==> src/rtl/dmem_reader_pkg.sv <==
// Shared types and default widths for the DMem result reader.
// Optional feature macro: DMEM_READER_CHECKSUM_EN (adds a trailing checksum byte).
package dmem_reader_pkg;

  localparam int DMEM_ADDR_W = 8;
  localparam int DMEM_DATA_W = 8;

  typedef enum logic [2:0] {
    ST_IDLE,
    ST_FETCH,
    ST_SEND,
`ifdef DMEM_READER_CHECKSUM_EN
    ST_CSUM,
`endif
    ST_FIN
  } rd_state_t;

endpackage

==> src/rtl/dmem_reader.sv <==
// Post-run DMem reader: once start (core done) is seen, sweeps START_ADDR..END_ADDR
// through a dedicated read port and streams each byte on a valid/ready interface.
// Optional feature macro: DMEM_READER_CHECKSUM_EN appends a modular-sum byte that
// carries m_last instead of the final data byte.
module dmem_reader
  import dmem_reader_pkg::*;
#(
  parameter int ADDR_W     = DMEM_ADDR_W,
  parameter int DATA_W     = DMEM_DATA_W,
  parameter int START_ADDR = 0,
  parameter int END_ADDR   = 255
) (
  input  logic              clk,
  input  logic              reset,
  input  logic              start,
  output logic [ADDR_W-1:0] rd_addr,
  input  logic [DATA_W-1:0] rd_data,
  output logic              m_valid,
  input  logic              m_ready,
  output logic [DATA_W-1:0] m_data,
  output logic              m_last,
  output logic              busy,
  output logic              finished
);

  localparam logic [ADDR_W-1:0] START_A = ADDR_W'(START_ADDR);
  localparam logic [ADDR_W-1:0] END_A   = ADDR_W'(END_ADDR);

  // An inverted range would never reach END_ADDR without wrapping.
  if (END_ADDR < START_ADDR) begin : g_range_err
    $error("dmem_reader: END_ADDR must not be below START_ADDR");
  end

  rd_state_t         state_q;
  logic [ADDR_W-1:0] rd_addr_q;
  logic              m_valid_q;
  logic [DATA_W-1:0] m_data_q;
  logic              m_last_q;
  logic              hs;
`ifdef DMEM_READER_CHECKSUM_EN
  logic [DATA_W-1:0] csum_q;
`endif

  assign hs = m_valid_q && m_ready;

  // Sweep FSM with address counter, registered output byte and optional checksum.
  // The END_ADDR compare happens before any increment, so END_ADDR = 2**ADDR_W-1
  // never wraps the address.
  always_ff @(posedge clk or negedge reset) begin
    if (!reset) begin
      state_q   <= ST_IDLE;
      rd_addr_q <= START_A;
      m_valid_q <= 1'b0;
      m_data_q  <= '0;
      m_last_q  <= 1'b0;
`ifdef DMEM_READER_CHECKSUM_EN
      csum_q    <= '0;
`endif
    end else begin
      case (state_q)
        ST_IDLE, ST_FIN: begin
          // start is a level: holding it high in FIN replays the sweep
          if (start) begin
            rd_addr_q <= START_A;
`ifdef DMEM_READER_CHECKSUM_EN
            csum_q    <= '0;
`endif
            state_q   <= ST_FETCH;
          end
        end
        ST_FETCH: begin
          // rd_data has settled for rd_addr_q by now
          m_data_q  <= rd_data;
          m_valid_q <= 1'b1;
`ifdef DMEM_READER_CHECKSUM_EN
          m_last_q  <= 1'b0;
`else
          m_last_q  <= (rd_addr_q == END_A);
`endif
          state_q   <= ST_SEND;
        end
        ST_SEND: begin
          if (hs) begin
            m_valid_q <= 1'b0;
            m_last_q  <= 1'b0;
`ifdef DMEM_READER_CHECKSUM_EN
            csum_q    <= csum_q + m_data_q;
`endif
            if (rd_addr_q == END_A) begin
`ifdef DMEM_READER_CHECKSUM_EN
              // present the final sum straight away, it closes the stream
              m_data_q  <= csum_q + m_data_q;
              m_valid_q <= 1'b1;
              m_last_q  <= 1'b1;
              state_q   <= ST_CSUM;
`else
              state_q   <= ST_FIN;
`endif
            end else begin
              rd_addr_q <= rd_addr_q + 1'b1;
              state_q   <= ST_FETCH;
            end
          end
        end
`ifdef DMEM_READER_CHECKSUM_EN
        ST_CSUM: begin
          if (hs) begin
            m_valid_q <= 1'b0;
            m_last_q  <= 1'b0;
            state_q   <= ST_FIN;
          end
        end
`endif
        default: state_q <= ST_IDLE;
      endcase
    end
  end

  assign rd_addr  = rd_addr_q;
  assign m_valid  = m_valid_q;
  assign m_data   = m_data_q;
  assign m_last   = m_last_q;
  assign finished = (state_q == ST_FIN);
`ifdef DMEM_READER_CHECKSUM_EN
  assign busy     = (state_q == ST_FETCH) || (state_q == ST_SEND) || (state_q == ST_CSUM);
`else
  assign busy     = (state_q == ST_FETCH) || (state_q == ST_SEND);
`endif

endmodule

==> config.mk <==
export PLATFORM = ihp-sg13g2
export DESIGN_NAME = dmem_reader
export DESIGN_NICKNAME = d
export VERILOG_FILES = /design/src/rtl/dmem_reader_pkg.sv /design/src/rtl/dmem_reader.sv
export SDC_FILE = /design/constraint.sdc
export NUM_CORES = 1
export LEC_CHECK = 0
export BUFFER_PORTS_ARGS = -buffer_cell sg13g2_buf_2
export CORE_AREA = 25 25 91 94
export DETAILED_ROUTE_END_ITERATION = 10
export DIE_AREA = 0 0 116 119
export GPL_TIMING_DRIVEN = 0
export PLACE_DENSITY_LB_ADDON = 0.15
export RECOVER_POWER = 100
export SLEW_MARGIN = 20
export SYNTH_ARGS = -nofsm -noshare
export SYNTH_HDL_FRONTEND = slang
export SYNTH_SLANG_ARGS = --single-unit
==> constraint.sdc <==
create_clock -name clk -period 1.32 [get_ports clk]
set_input_delay 0.132 -clock clk [delete_from_list [all_inputs] [get_ports clk]]
set_output_delay 0.132 -clock clk [all_outputs]
set_load 0.05 [all_outputs]
==> ihp-sg13g2_excerpts/config.mk <==
# From ihp-sg13g2/config.mk (excerpt)
# The design's config.mk overrides what is set with ?=.
export DONT_USE_CELLS += \
sg13g2_lgcp_1 \
sg13g2_sighold \
sg13g2_slgcp_1 \
sg13g2_dfrbp_2
export IO_PLACER_V ?= Metal2
export IO_PLACER_H ?= Metal3
export CORE_MARGIN ?= 17.5
export PLACE_DENSITY ?= 0.65
export MIN_ROUTING_LAYER    ?= Metal2
export MAX_ROUTING_LAYER    ?= Metal5
==> ihp-sg13g2_excerpts/tech.lef <==
# From ihp-sg13g2/lef/sg13g2_tech.lef (excerpt)
LAYER Metal2
  TYPE ROUTING ;
  DIRECTION VERTICAL ;
  PITCH 0.48 ;
  WIDTH 0.20 ;
END Metal2
LAYER Metal3
  TYPE ROUTING ;
  DIRECTION HORIZONTAL ;
  PITCH 0.42 ;
  WIDTH 0.20 ;
END Metal3
LAYER Metal4
  TYPE ROUTING ;
  DIRECTION VERTICAL ;
  PITCH 0.48 ;
  WIDTH 0.20 ;
END Metal4
LAYER Metal5
  TYPE ROUTING ;
  DIRECTION HORIZONTAL ;
  PITCH 0.42 ;
  WIDTH 0.20 ;
END Metal5
# From ihp-sg13g2/lef/sg13g2_stdcell.lef (excerpt)
SITE CoreSite
  CLASS CORE ;
  SIZE 0.48 BY 3.78 ;
END CoreSite
==> ihp-sg13g2_excerpts/setRC.tcl <==
# From ihp-sg13g2/setRC.tcl (excerpt)
# Resistance in kohm and capacitance in pF, per um of wire. Final timing uses extracted values instead.
set_layer_rc -layer Metal2 -resistance 2.53519E-03 -capacitance 1.69121E-04
set_layer_rc -layer Metal3 -resistance 1.54329E-03 -capacitance 1.82832E-04
set_layer_rc -layer Metal4 -resistance 6.31424E-04 -capacitance 1.66454E-04
set_layer_rc -layer Metal5 -resistance 6.84051E-04 -capacitance 8.57431E-05
set_wire_rc -signal -resistance 2.07259E-03 -capacitance 1.73072E-04
set_wire_rc -clock -resistance 2.48603E-03 -capacitance 1.44812E-04
==> ihp-sg13g2_excerpts/cells.lib <==
/* An excerpt, not the whole library; the values are those that the flow read. Cells: for some kinds
   of gate, the type with the most total area after synthesis of run 1. Some cells of the worst
   setup path after synthesis of run 1 are included. Delay tables are given for some arcs of that
   path. Other cells, attributes and tables are omitted. */
/* ihp-sg13g2/lib/sg13g2_stdcell_typ_1p20V_25C.lib */
library (sg13g2_stdcell_typ_1p20V_25C) {
  delay_model : table_lookup;
  capacitive_load_unit (1,pf);
  leakage_power_unit : "1pW";
  time_unit : "1ns";
  voltage_unit : "1V";
  nom_temperature : 25;
  nom_voltage : 1.2;
  operating_conditions (sg13g2_stdcell_typ_1p20V_25C) {
    process : 1;
    temperature : 25;
    voltage : 1.2;
  }
  lu_table_template (TIMING_DELAY_7x7ds1) {
    variable_1 : input_net_transition;
    variable_2 : total_output_net_capacitance;
  }
  cell (sg13g2_dfrbpq_1) {
    area : 48.9888;
    cell_leakage_power : 510.516;
    pin (Q) {
      direction : "output";
      function : "IQ";
    }
    pin (CLK) {
      direction : "input";
      capacitance : 0.00276968;
      rise_capacitance : 0.00296935;
      fall_capacitance : 0.00253673;
    }
    pin (D) {
      direction : "input";
      capacitance : 0.00141962;
      rise_capacitance : 0.00140953;
      fall_capacitance : 0.00142972;
    }
    pin (RESET_B) {
      direction : "input";
      capacitance : 0.00508666;
      rise_capacitance : 0.00509659;
      fall_capacitance : 0.00507838;
    }
    ff (IQ,IQN) {
      clear : "RESET_B'";
      clocked_on : "CLK";
      next_state : "D";
    }
  }
  cell (sg13g2_mux2_1) {
    area : 18.144;
    cell_leakage_power : 246.339;
    pin (X) {
      direction : "output";
      function : "(!S*A0)+(S*A1)";
    }
    pin (A0) {
      direction : "input";
      capacitance : 0.00278055;
      rise_capacitance : 0.00282301;
      fall_capacitance : 0.00273808;
    }
    pin (A1) {
      direction : "input";
      capacitance : 0.00288461;
      rise_capacitance : 0.0029269;
      fall_capacitance : 0.00284232;
    }
    pin (S) {
      direction : "input";
      capacitance : 0.00505031;
      rise_capacitance : 0.00509659;
      fall_capacitance : 0.00500403;
    }
  }
  cell (sg13g2_nand3_1) {
    area : 9.072;
    pin (Y) {
      direction : "output";
      function : "!(A*B*C)";
      timing () {
        related_pin : "B";
        timing_sense : negative_unate;
        timing_type : combinational;
        cell_fall (TIMING_DELAY_7x7ds1) {
          index_1 ("0.0186, 0.0966, 0.174, 0.3294, 0.6408, 1.263, 2.5074");
          index_2 ("0.001, 0.0234, 0.039, 0.0648, 0.108, 0.18, 0.3");
          values ( \
            "0.0533148, 0.188643, 0.281644, 0.435409, 0.692412, 1.12095, 1.83511", \
            "0.0793009, 0.223065, 0.316535, 0.470481, 0.727995, 1.15692, 1.87092", \
            "0.0964369, 0.254611, 0.349713, 0.504202, 0.761771, 1.19054, 1.9057", \
            "0.119542, 0.308527, 0.411013, 0.569884, 0.82877, 1.25777, 1.97299", \
            "0.151558, 0.395689, 0.514605, 0.689952, 0.960926, 1.39386, 2.10871", \
            "0.19783, 0.52577, 0.675432, 0.886294, 1.19177, 1.65365, 2.38264", \
            "0.268195, 0.709684, 0.911292, 1.18024, 1.55747, 2.09096, 2.88425" \
          );
        }
      }
    }
    pin (A) {
      direction : "input";
      capacitance : 0.00287977;
      rise_capacitance : 0.00291574;
      fall_capacitance : 0.0028438;
    }
    pin (B) {
      direction : "input";
      capacitance : 0.00300949;
      rise_capacitance : 0.00311491;
      fall_capacitance : 0.00290407;
    }
    pin (C) {
      direction : "input";
      capacitance : 0.00297917;
      rise_capacitance : 0.00310025;
      fall_capacitance : 0.00285809;
    }
  }
  cell (sg13g2_nor3_2) {
    area : 16.3296;
    pin (Y) {
      direction : "output";
      function : "!(A+B+C)";
      timing () {
        related_pin : "C";
        timing_sense : negative_unate;
        timing_type : combinational;
        cell_rise (TIMING_DELAY_7x7ds1) {
          index_1 ("0.0186, 0.0966, 0.174, 0.3294, 0.6408, 1.263, 2.5074");
          index_2 ("0.001, 0.0468, 0.078, 0.1296, 0.216, 0.36, 0.6");
          values ( \
            "0.0462979, 0.253526, 0.390759, 0.617562, 0.997037, 1.62928, 2.68308", \
            "0.0695274, 0.282839, 0.420789, 0.648393, 1.02916, 1.66096, 2.71514", \
            "0.0837911, 0.313448, 0.451341, 0.678827, 1.05892, 1.69223, 2.74592", \
            "0.103388, 0.372808, 0.514885, 0.74282, 1.1224, 1.75539, 2.80949", \
            "0.131708, 0.469908, 0.631673, 0.872589, 1.25616, 1.88833, 2.94145", \
            "0.171893, 0.606864, 0.806901, 1.08925, 1.50625, 2.1514, 3.20189", \
            "0.229713, 0.794729, 1.05377, 1.40776, 1.91268, 2.63493, 3.73142" \
          );
        }
      }
    }
    pin (A) {
      direction : "input";
      capacitance : 0.00575969;
      rise_capacitance : 0.00569391;
      fall_capacitance : 0.00582547;
    }
    pin (B) {
      direction : "input";
      capacitance : 0.0057518;
      rise_capacitance : 0.00575015;
      fall_capacitance : 0.00575344;
    }
    pin (C) {
      direction : "input";
      capacitance : 0.00557185;
      rise_capacitance : 0.00574315;
      fall_capacitance : 0.00540054;
    }
  }
  cell (sg13g2_o21ai_1) {
    area : 9.072;
    cell_leakage_power : 126.64;
    pin (Y) {
      direction : "output";
      function : "!((A1+A2)*B1)";
    }
    pin (A1) {
      direction : "input";
      capacitance : 0.00337155;
      rise_capacitance : 0.00346418;
      fall_capacitance : 0.00327892;
    }
    pin (A2) {
      direction : "input";
      capacitance : 0.0033406;
      rise_capacitance : 0.00352754;
      fall_capacitance : 0.00315366;
    }
    pin (B1) {
      direction : "input";
      capacitance : 0.00320963;
      rise_capacitance : 0.00329962;
      fall_capacitance : 0.00311964;
    }
  }
}
Word-level counts from Yosys, hierarchy flattened
Cells that the tools add are included.

storage, ports and cells
  word-level logic and storage cells = 33
  output and inout port bits = 20
  memory bits (writable) = 0
  latch bits = 0
  flip-flop bits (word level) = 21
  bits in read-only memories = 0
  memories = 0
  input bits = 12

operators by class
  multiply operators = 0
  bitwise logic cells = 0
  eq/ne operators = 7
  add/subtract/negate cells = 1
  shift-type cells = 0
  reductions and logical operators = 9
  multiplexer cells = 11
  $lt $le $gt $ge = 0
  divide/modulo/power cells = 0

operators with widths
  kind                 number
  $mux 8               3
  $pmux 8 s2           1
  $pmux 3 s3           1
  $add 8x1->8 const B  1
  $eq 8x8->1 const B   1
  $eq 3x2->1 const B   2
  $mux 3               2
  $ne 2x2->1 const B   3
  $pmux 1 s2           2
  $reduce_and 2->1     2
  $reduce_and 4->1     1
  $reduce_bool 2->1    2
  $eq 3x1->1 const B   1
  $logic_not 3->1      1
  $mux 2               1
  $reduce_or 2->1      1
  $logic_and 1x1->1    1
  $logic_or 1x1->1     1
  $mux 1               1

Logic depth before layout (Yosys ltp)
Gate-level depths: netlist of run 1.

  depth after elaboration = 4
  mapped depth = 6
  mapped depth without buffers = 4

Worst setup path after synthesis of run 1
OpenSTA, ideal clock, no wires.

  path type = register to register
  from = register rd_addr_q[0] (netlist: rd_addr[0])
  to = register rd_addr_q[0] (netlist: rd_addr[0])
  arrival = 0.950 ns
  setup slack = 0.243 ns
  stages on the path, launching flop included = 6
  clock period less this slack = 1.077 ns
  path buffers = 1
  data required time = 1.193 ns
  library setup time = 0.127 ns
  cell sequence = dfrbpq_1 -> nand3_1 -> nor3_2 -> o21ai_1 -> buf_4 -> o21ai_1

between the ends
  longest elaborated chain between the ends = 4
  elaborated cells on any way between the ends = 7
  those cells by class = add/sub: 1; eq/ne: 2; mux: 3; reduce/logical: 1

RTL lines
  item                      RTL line            source
  start: declaration        dmem_reader.sv:35   logic [ADDR_W-1:0] rd_addr_q;
  start signal: assignment  dmem_reader.sv:100  rd_addr_q <= rd_addr_q + 1'b1;
  $add 8x1->8               dmem_reader.sv:100
  $mux 8                    dmem_reader.sv:89   if (rd_addr_q == END_A) begin
  $mux 8                    dmem_reader.sv:83   if (hs) begin
  $pmux 8 s2                dmem_reader.sv:60   case (state_q)

Several ways; a longest one is shown, not always the timed one. The select of a mux whose other input is x is not followed.
A chain may end at the register's enable or synchronous reset.

Worst setup path after layout of run 1
  from = register state_q[0]
  to = register rd_addr_q[5] (netlist: rd_addr[5])

between the ends
  longest elaborated chain between the ends = 4
  elaborated cells on any way between the ends = 10
  those cells by class = eq/ne: 5; mux: 1; reduce/logical: 4

RTL lines
  item                                                       RTL line           source
  start: declaration                                         dmem_reader.sv:34  rd_state_t state_q;
  start signal: assignment                                   dmem_reader.sv:51  state_q <= ST_IDLE;
  start signal: assignment                                   dmem_reader.sv:68  state_q <= ST_FETCH;
  start signal: assignment                                   dmem_reader.sv:80  state_q <= ST_SEND;
  $eq 3x2->1 or $logic_not 3->1 (tied branches)              dmem_reader.sv:60
  $reduce_or 2->1                                            dmem_reader.sv:60
  $ne 2x2->1 (no line) or $reduce_bool 2->1 (tied branches)  n/a
  $reduce_and 4->1 (no line)                                 n/a

Several ways; a longest one is shown, not always the timed one.

Use of the excerpt's cells after synthesis of run 1
instances and area
  cell                           number  area of all instances (um^2)
  dfrbpq_1                       20      979.8
  mux2_1                         9       163.3
  o21ai_1                        7       63.5
  nand3_1                        4       36.3
  nor3_2                         1       16.3
  types not in the excerpt (23)  54      526.1
  total                          95      1785.3

Cell delays on the worst setup path before layout of run 1
OpenSTA, ideal clock, no wires.

start of the path
  path type = register to register
  launch clock arrival = 0.0000 ns

arcs
  cell      pins      edges         slew at the input (ns)  output load (pF)  cell delay (ns)
  dfrbpq_1  CLK -> Q  rise -> rise  0.0000                  0.0687            0.3385
  nand3_1   B -> Y    rise -> fall  0.2846                  0.0188            0.2563
  nor3_2    C -> Y    fall -> rise  0.2112                  0.0061            0.1150
  o21ai_1   A2 -> Y   rise -> fall  0.1025                  0.0036            0.0757
  buf_4     A -> X    fall -> fall  0.0449                  0.0302            0.0954
  o21ai_1   A2 -> Y   fall -> rise  0.0383                  0.0014            0.0688

at the end point
  arrival = 0.9497 ns
  data required time = 1.1929 ns
  setup slack = 0.2431 ns

==> results of run 1 <==
## cells in the final DEF (no fill, tap or decap), types with 2 or more instances in the layout
cell type	netlist	routed
a21oi_1	6	8
a22oi_1	3	3
and2_1	3	3
buf_1	1	26
buf_2	0	16
dfrbpq_1	20	20
inv_1	9	9
mux2_1	9	9
nand2_1	6	6
nand2b_1	2	2
nand3_1	4	4
nand4_1	2	2
nor2_1	7	7
o21ai_1	7	7
## worst max path at each step
| stage | end | start | cells after the start | slack (ns) |
|---|---|---|---|---|
| CTS | rd_addr[5] | state_q[0] | 7 | 0.09 |
| global route | rd_addr[5] | state_q[0] | 7 | 0.01 |
| finish | rd_addr[5] | state_q[0] | 7 | 0.10 |
| floorplan | rd_addr[0] | rd_addr[0] | 5 | 0.24 |
| global placement | rd_addr[5] | rd_addr[0] | 5 | 0.26 |
| detailed placement | rd_addr[5] | state_q[0] | 7 | 0.13 |
## worst reg2reg max path: stages (launching register included)
cell and delay [ns]:
dfrbpq_1 0.21, buf_16 0.09, buf_1 0.13, nand2b_2 0.16, or2_1 0.17, o21ai_1 0.12, buf_4 0.14, o21ai_1 0.07
## cell type report
type	count	area share, %
inverter	9	2.33
buffer	3	3.20
sequential	20	46.6
multi-input combinational	63	32.3
clock buffer	5	2.16
timing repair buffer	36	13.4
## sequential cells by signal (all words and copies together), names as in the netlist
| name | count |
|---|---|
| rd_addr | 8 |
| state_q | 2 |
| m_data | 8 |
| m_last | 1 |
| m_valid | 1 |
## cells by family (layout without fill, tap and decap cells)
family	count (synthesis)	after routing
AOI/OAI and AO/OA	19	19
buffers and inverters	12	53
DFF	20	20
muxes	9	9
and+or+nand+nor	34	34
xor gates and xnor gates	1	1
## per-layer routing
layer	vias to the layer above	global-route usage [%]	part of all wire, %
Metal5	-	0	0
Metal4	0	0	0.81
Metal3	6	6.30	50
Metal2	355	8.90	49
Metal1	427	-	-
## power groups by stage
stage / Sequential (mW) / Combinational [mW] / Clock [mW]
after floorplan: 1.61 / 0.508 / 0
after global placement: 1.29 / 1.14 / 0
after detailed placement: 1.29 / 1.16 / 0
after CTS: 1.28 / 1.17 / 0.211
after global routing: 1.30 / 1.18 / 0.235
final: 1.27 / 1.09 / 0.203
## metrics by stage
| step | cell area, um2 | hold WS, ns |
|---|---|---|
| final | 2100 | 0.0909 |
| after global routing | 2100 | 0.0765 |
| after detailed placement | 2100 | 0.292 |
| after global placement | 2070 | 0.298 |
| after CTS | 2150 | 0.0945 |
| after floorplan | 1790 | 0.205 |
==> impl_metrics.toml, run 1 <==
[timing]
period_minus_slack_ns = 1.22
clock-skew-final_ns = 0.00422
slew_viol_final = 0
hold_viol = 0
drv_fanout = 0
period_share_pct = 92.4
fin_ws_ns = 0.101
setup_viol = 0
max_clock_freq_mhz = 820
setup-tns-final_ns = 0
max_slew_margin_pct = 90.9
worst_pin_slew_ns = 0.229
rsz0062_at_grt = "no"

[synth]
synth_nets = 107
synth_top_area_share_pct = 54.9
syn-instance-count = 95
synthMuxAreaShare_pct = 9.15
yosysUniqueCellTypes = 28
yosysSeqAreaShare_pct = 54.9
ys_ff_latch = 20
synth_simple_gate_area_share_pct = 17.8
synth_most_common_cell = "dfrbpq_1"
synth_flop_cell = "dfrbpq_1"
synth_comb_area_leader = "simple AND/OR/NAND/NOR gates"
synth-xor-area-share_pct = 0.813
synth_compound_area_share_pct = 10.9
yosysWarnings = 1
syn_avg_cell_area_um2 = 18.8
netlist_area_um2 = 1790
synth_area_leader_cell = "dfrbpq_1"
synth_commonest_cells = "20 x dfrbpq_1, 9 x inv_1, 9 x mux2_1"
synth.area.top_cells = "dfrbpq_1 55%, mux2_1 9.1%, o21ai_1 3.6%, a21oi_1 3.0%, nor2_1 2.8%"

[route]
routed_wl_mm = 3.45
drt_iter0_markers = 29
dr.pass1.iters = 4
route.layer.metal2.wl_mm = 1.69
vias = 788
wl_metal4_um = 28
wl_metal3_mm = 1.73
wl_per_cell_um = 25.3
drc = 0
ant_nets = 0
viasPerCell = 5.79

[floorplanning]
core-area_um2 = 4190
rows = 17
fp.dieH_um = 119
tap_cells = 0
die_area_um2 = 13800
initial_utilization_pct = 42.6
top_level_ports = 32
die_width_um = 116

[setup_path]
critPathMostFrequentCell = "o21ai_1"
worstPathArrival_ns = 1.30
rrSetupSlack_ns = 0.10
regToRegStartpoint = "state_q[0]"
worstReg2RegEnd = "rd_addr[5]"
crit_type = "reg -> reg"
crit_path_start_kind = "flop"
cp-end-kind = "flop"
cp_cell_sequence = "buf_16 -> buf_1 -> nand2b_2 -> or2_1 -> o21ai_1 -> buf_4 -> o21ai_1"
r2r_cells = 7
path_buf_inv = 3
crit_family = "buffers and inverters"
path_max_fanout = 8
required_ns = 1.40
critPathMaxStageDelay_ns = 0.21
slowest_stage = "dfrbpq_1"

[final_layout]
drive_gt1_share_pct = 16.2
multi_input_comb_area_um2 = 679
area_delta_synth_final_pct = 17.7
nNetsFinal = 150
layoutNonFillerInstCount = 136
n_fill_cell = 261
n_antenna_cell = 0
final_core_util_pct = 50.1
seq_area_um2 = 980

[power]
switchingPower_mw = 0.958
p_int_mw = 1.60
total_power_mw = 2.56
ir_drop_uv = 4250
swShare_pct = 37.4
sequentialPowerShare_pct = 49.7
leakage_nw = 138
power.density_nw_per_um2 = 1220
clkPwrFrac_pct = 7.9
p_comb_share_pct = 42.4

[global_routing]
grt_start_max_net_pins = 9
grt_antenna_before_repair = 0
grt_usage_pct = 3.72
grt-ovfl-total = 0
grt_pass1_vias = 833
grt_pass1_wl_mm = 5.54

[clock_network]
clkTransAtPathRegs_ns = 0.06
cts_made_buffers = 5
ctsHoldBuffers = 0
cts_root_buffer = "buf_2"
cts_tree = "done"
cts_buffer_depth = 2
cts_setup_buffers = 0
clk_latency_ns = 0.20
clkSinkCount = 20
h-tree-depth = 2
cts_resized = 0

[placement]
place_ws_ns = 0.128
place_hpwl_mm = 2.75
dp.cells = 131
port_buffers = 31
gp_congestion = 0.491

[worst_hold_path]
min_path_cells = 2
hp-start = "start"
min_to = "rd_addr[7]"
min_path_type = "in -> reg"

[status]
status = "finished, final reports clean"

[flow_run]
cap_violations = 0
Note: power is estimated with default switching activity, not from simulation.
==> run 2, diff against run 1 <==
==> constraint.sdc (replaced) <==
create_clock -name clk -period 1.4 [get_ports clk]
set_input_delay 0.21 -clock clk [delete_from_list [all_inputs] [get_ports clk]]
set_output_delay 0.21 -clock clk [all_outputs]
set_load 0.05 [all_outputs]
==> run 2 against run 1 <==
- non-clock buffer count unchanged
- die area is the same
- cell count unchanged
- sequential cell count is the same
- power fell by 5.9%
==> impl_metrics.toml, run 2 (same netlist as run 1, synthesis figures left out) <==
[status]
status = "finished, final reports clean"

[setup_path]
required_ns = 1.48
path_max_fanout = 8
worstPathArrival_ns = 1.32
critPathMostFrequentCell = "o21ai_1"
r2r_cells = 7
rrSetupSlack_ns = 0.15
worstReg2RegEnd = "rd_addr[5]"
cp_cell_sequence = "buf_16 -> buf_1 -> nand2b_1 -> or2_1 -> o21ai_1 -> buf_4 -> o21ai_1"
slowest_stage = "dfrbpq_1"
crit_path_start_kind = "flop"
crit_family = "buffers and inverters"
cp-end-kind = "flop"
crit_cells = 7
regToRegStartpoint = "state_q[0]"
critPathMaxStageDelay_ns = 0.21
crit_type = "reg -> reg"
path_buf_inv = 3

[route]
wl_metal3_mm = 1.73
ant_nets = 0
dr.pass1.iters = 4
vias = 789
wl_metal4_um = 17
routed_wl_mm = 3.45
drc = 0
route.layer.metal2.wl_mm = 1.70
viasPerCell = 5.80
drt_iter0_markers = 30
wl_per_cell_um = 25.4

[worst_hold_path]
hp-start = "start"
min_path_cells = 2
min_to = "rd_addr[7]"
min_path_type = "in -> reg"

[timing]
slew_viol_final = 0
period_minus_slack_ns = 1.25
setup_viol = 0
max_slew_margin_pct = 90.8
rsz0062_at_grt = "no"
max_clock_freq_mhz = 802
drv_fanout = 0
hold_viol = 0
clock-skew-final_ns = 0.00423
period_share_pct = 89.0
setup-tns-final_ns = 0
worst_pin_slew_ns = 0.230

[global_routing]
grt_pass1_vias = 833
grt_antenna_before_repair = 0
grt_usage_pct = 3.72
grt_start_max_net_pins = 9
grt_pass1_wl_mm = 5.54
grt-ovfl-total = 0

[placement]
place_hpwl_mm = 2.75
post_dp_cell_area_um2 = 2100
port_buffers = 31
gp_congestion = 0.491
dp.cells = 131

[power]
switchingPower_mw = 0.902
p_int_mw = 1.51
clkPwrFrac_pct = 7.9
p_comb_share_pct = 42.4
swShare_pct = 37.5
power.density_nw_per_um2 = 1150
sequentialPowerShare_pct = 49.7
ir_drop_uv = 4000
leakage_nw = 139

[floorplanning]
core-area_um2 = 4190
tap_cells = 0
die_width_um = 116
die_area_um2 = 13800
fp.dieH_um = 119
rows = 17
top_level_ports = 32
initial_utilization_pct = 42.6

[final_layout]
layoutNonFillerInstCount = 136
layout_common_cells = "26 x buf_1, 20 x dfrbpq_1, 16 x buf_2, 9 x inv_1, 9 x mux2_1"
n_antenna_cell = 0
drive_gt1_share_pct = 15.4
layout_commonest_cell = "buf_1"
area_delta_synth_final_pct = 17.4
final_core_util_pct = 50.0
finalInstanceArea_um2 = 2100
nNetsFinal = 150

[flow_run]
cap_violations = 0

[clock_network]
cts_setup_buffers = 0
clkSinkCount = 20
cts_resized = 0
clkTransAtPathRegs_ns = 0.06
cts_buffer_depth = 2
cts_made_buffers = 5
cts_root_buffer = "buf_2"
h-tree-depth = 2
ctsHoldBuffers = 0
clk_latency_ns = 0.20
cts_tree = "done"
-- run 2: stage by stage --
stage,hold WS [ns],power (mW),setup WS [ns]
after detailed placement,0.292,2.31,0.208
after CTS,0.172,2.50,0.171
final,0.170,2.41,0.154
after global routing,0.155,2.55,0.0596
after global placement,0.298,2.29,0.341
after floorplan,0.283,2.00,0.323
-- run 2: layer usage --
metal	share of wire, %	GRT usage (%)
Metal5	0	0
Metal2	49	8.90
Metal3	50	6.30
Metal4	0.49	0
-- run 2: layout make-up --
cell class              count  area (um2)
flip-flops and latches     20         980
clock buffers               5        45.4
inverters                   9        49.0
plain buffers               3        67.1
fillers                   261        2100
multi-input cells          63         673
repair buffers             36         281
-- run 2: power groups by stage --
stage / clock network, mW / registers (mW) / logic, mW
final: 0.191 / 1.20 / 1.02
after CTS: 0.199 / 1.21 / 1.10
after detailed placement: 0 / 1.22 / 1.09
after global routing: 0.222 / 1.22 / 1.11
after global placement: 0 / 1.21 / 1.08
after floorplan: 0 / 1.52 / 0.479
-- run 2: worst max path at each step --
| stage | startpoint | end | slack, ns |
|---|---|---|---|
| after floorplan | rd_addr[0] | rd_addr[0] | 0.32 |
| after global placement | rd_addr[0] | rd_addr[5] | 0.34 |
| after detailed placement | state_q[0] | rd_addr[5] | 0.21 |
| after CTS | state_q[0] | rd_addr[5] | 0.17 |
| after global routing | state_q[0] | rd_addr[5] | 0.06 |
| final | state_q[0] | rd_addr[5] | 0.15 |
-- run 2: worst reg2reg max path, stage by stage (launching register included) --
cell and delay (ns):
dfrbpq_1 0.21, buf_16 0.09, buf_1 0.13, nand2b_1 0.17, or2_1 0.19, o21ai_1 0.12, buf_4 0.14, o21ai_1 0.08
==> run 3, diff against run 2 <==
==> constraint.sdc (replaced) <==
create_clock -name clk -period 1.4 [get_ports clk]
set_input_delay 0.07 -clock clk [delete_from_list [all_inputs] [get_ports clk]]
set_output_delay 0.07 -clock clk [all_outputs]
set_load 0.05 [all_outputs]
==> run 3 against run 2 <==
- utilization about the same
- wire length is essentially flat
- critical path type unchanged
- clock power about the same
- sequential cell count stayed put
- highest routed layer unchanged
- maximum frequency is essentially flat
- global-route usage is the same
- critical endpoint unchanged
- worst hold slack got worse by 0.14 ns
==> impl_metrics.toml, run 3 (same netlist as run 1, synthesis figures left out) <==
[timing]
clock-skew-final_ns = 0.00423
slew_viol_final = 0
holdWs_ns = 0.0304
worst_pin_slew_ns = 0.230
hold_viol = 0
setup_viol = 0
period_share_pct = 89.0
max_clock_freq_mhz = 802
period_minus_slack_ns = 1.25
max_slew_margin_pct = 90.8
rsz0062_at_grt = "no"
setup-tns-final_ns = 0
drv_fanout = 0

[route]
route.layer.metal2.wl_mm = 1.70
viasPerCell = 5.80
dr.pass1.iters = 4
ant_nets = 0
drt_iter0_markers = 31
vias = 789
routed_wl_mm = 3.45
wl_metal4_um = 17
wl_per_cell_um = 25.4
drc = 0
wl_metal3_mm = 1.73

[final_layout]
layoutNonFillerInstCount = 136
nNetsFinal = 150
n_antenna_cell = 0
layout_commonest_cell = "buf_1"
layout_common_cells = "27 x buf_1, 20 x dfrbpq_1, 15 x buf_2, 9 x inv_1, 9 x mux2_1"
multi_input_comb_area_um2 = 673
drive_gt1_share_pct = 14.7
n_fill_cell = 262
area_delta_synth_final_pct = 17.3
seq_area_um2 = 980

[power]
p_int_mw = 1.50
ir_drop_uv = 4000
p_comb_share_pct = 42.2
switchingPower_mw = 0.902
clkPwrFrac_pct = 7.9
power.density_nw_per_um2 = 1150
sequentialPowerShare_pct = 49.8
swShare_pct = 37.5
leakage_nw = 139

[global_routing]
grt_start_max_net_pins = 9
grt_pass1_vias = 833
grt_antenna_before_repair = 0
grt_pass1_wl_mm = 5.54
grt_usage_pct = 3.72
grt-ovfl-total = 0

[floorplanning]
fp.dieH_um = 119
rows = 17
die_width_um = 116
tap_cells = 0
initial_utilization_pct = 42.6
die_area_um2 = 13800
core-area_um2 = 4190
top_level_ports = 32

[clock_network]
cts_buffer_depth = 2
cts_made_buffers = 5
ctsHoldBuffers = 0
h-tree-depth = 2
clk_latency_ns = 0.20
cts_tree = "done"
cts_resized = 0
clkSinkCount = 20
clkTransAtPathRegs_ns = 0.06
cts_setup_buffers = 0
cts_root_buffer = "buf_2"

[worst_hold_path]
min_path_type = "in -> reg"

[status]
status = "finished, final reports clean"

[placement]
port_buffers = 31
gp_congestion = 0.491
place_hpwl_mm = 2.75
dp.cells = 131

[setup_path]
worstPathArrival_ns = 1.32
crit_path_start_kind = "flop"
required_ns = 1.48
path_max_fanout = 8
cp-end-kind = "flop"
crit_type = "reg -> reg"

[flow_run]
cap_violations = 0
==> run 3: path summary, 6_finish.rpt <==
path / slack, ns / depth (start not counted) / start / end
max: 0.15 / 7 / state_q[0] / rd_addr[5]
min: 0.03 / 2 / start / rd_addr[7]
max reg2reg: 0.15 / 7 / state_q[0] / rd_addr[5]
min reg2reg: 0.30 / 2 / rd_addr[7] / rd_addr[7]
max in group asynchronous: 0.89 / 3 / reset / m_data[6]
min in group asynchronous: 0.31 / 2 / reset / rd_addr[2]
==> run 3: critical path: stages, from the launching register on <==
cell	delay (ns)
dfrbpq_1	0.21
buf_16	0.09
buf_1	0.13
nand2b_1	0.17
or2_1	0.19
o21ai_1	0.12
buf_4	0.14
o21ai_1	0.07
==> run 3: per-stage QoR <==
step	utilization [%]	setup slack (ns)	instance area (um2)	power, mW
2_1_floorplan	-	0.323	1790	2.00
3_3_place_gp	49.3	0.341	2070	2.29
3_5_place_dp	50.1	0.208	2100	2.31
4_1_cts	51.2	0.171	2150	2.50
5_1_grt	49.9	0.0596	2090	2.55
6_report	49.9	0.154	2090	2.40
==> run 3: layout make-up <==
cell class                 instances  area share, %
sequential                        20           46.8
multi-input combinational         63           32.1
timing repair buffer              36           13.3
buffer                             3           3.21
inverter                           9           2.34
clock buffer                       5           2.17
==> run 3: metal layers <==
layer   GRT usage (%)  share of wire, %  vias to the layer above
Metal1              -                 -                      427
Metal2           8.90                49                      358
Metal3           6.30                50                        4
Metal4              0              0.49                        0
Metal5              0                 0                        -
==> run 3: power groups by stage <==
stage	Sequential [mW]	Clock, mW	Combinational (mW)
5_1_grt	1.22	0.222	1.10
2_1_floorplan	1.52	0	0.479
3_5_place_dp	1.22	0	1.09
3_3_place_gp	1.21	0	1.08
4_1_cts	1.21	0.199	1.10
6_report	1.20	0.191	1.01
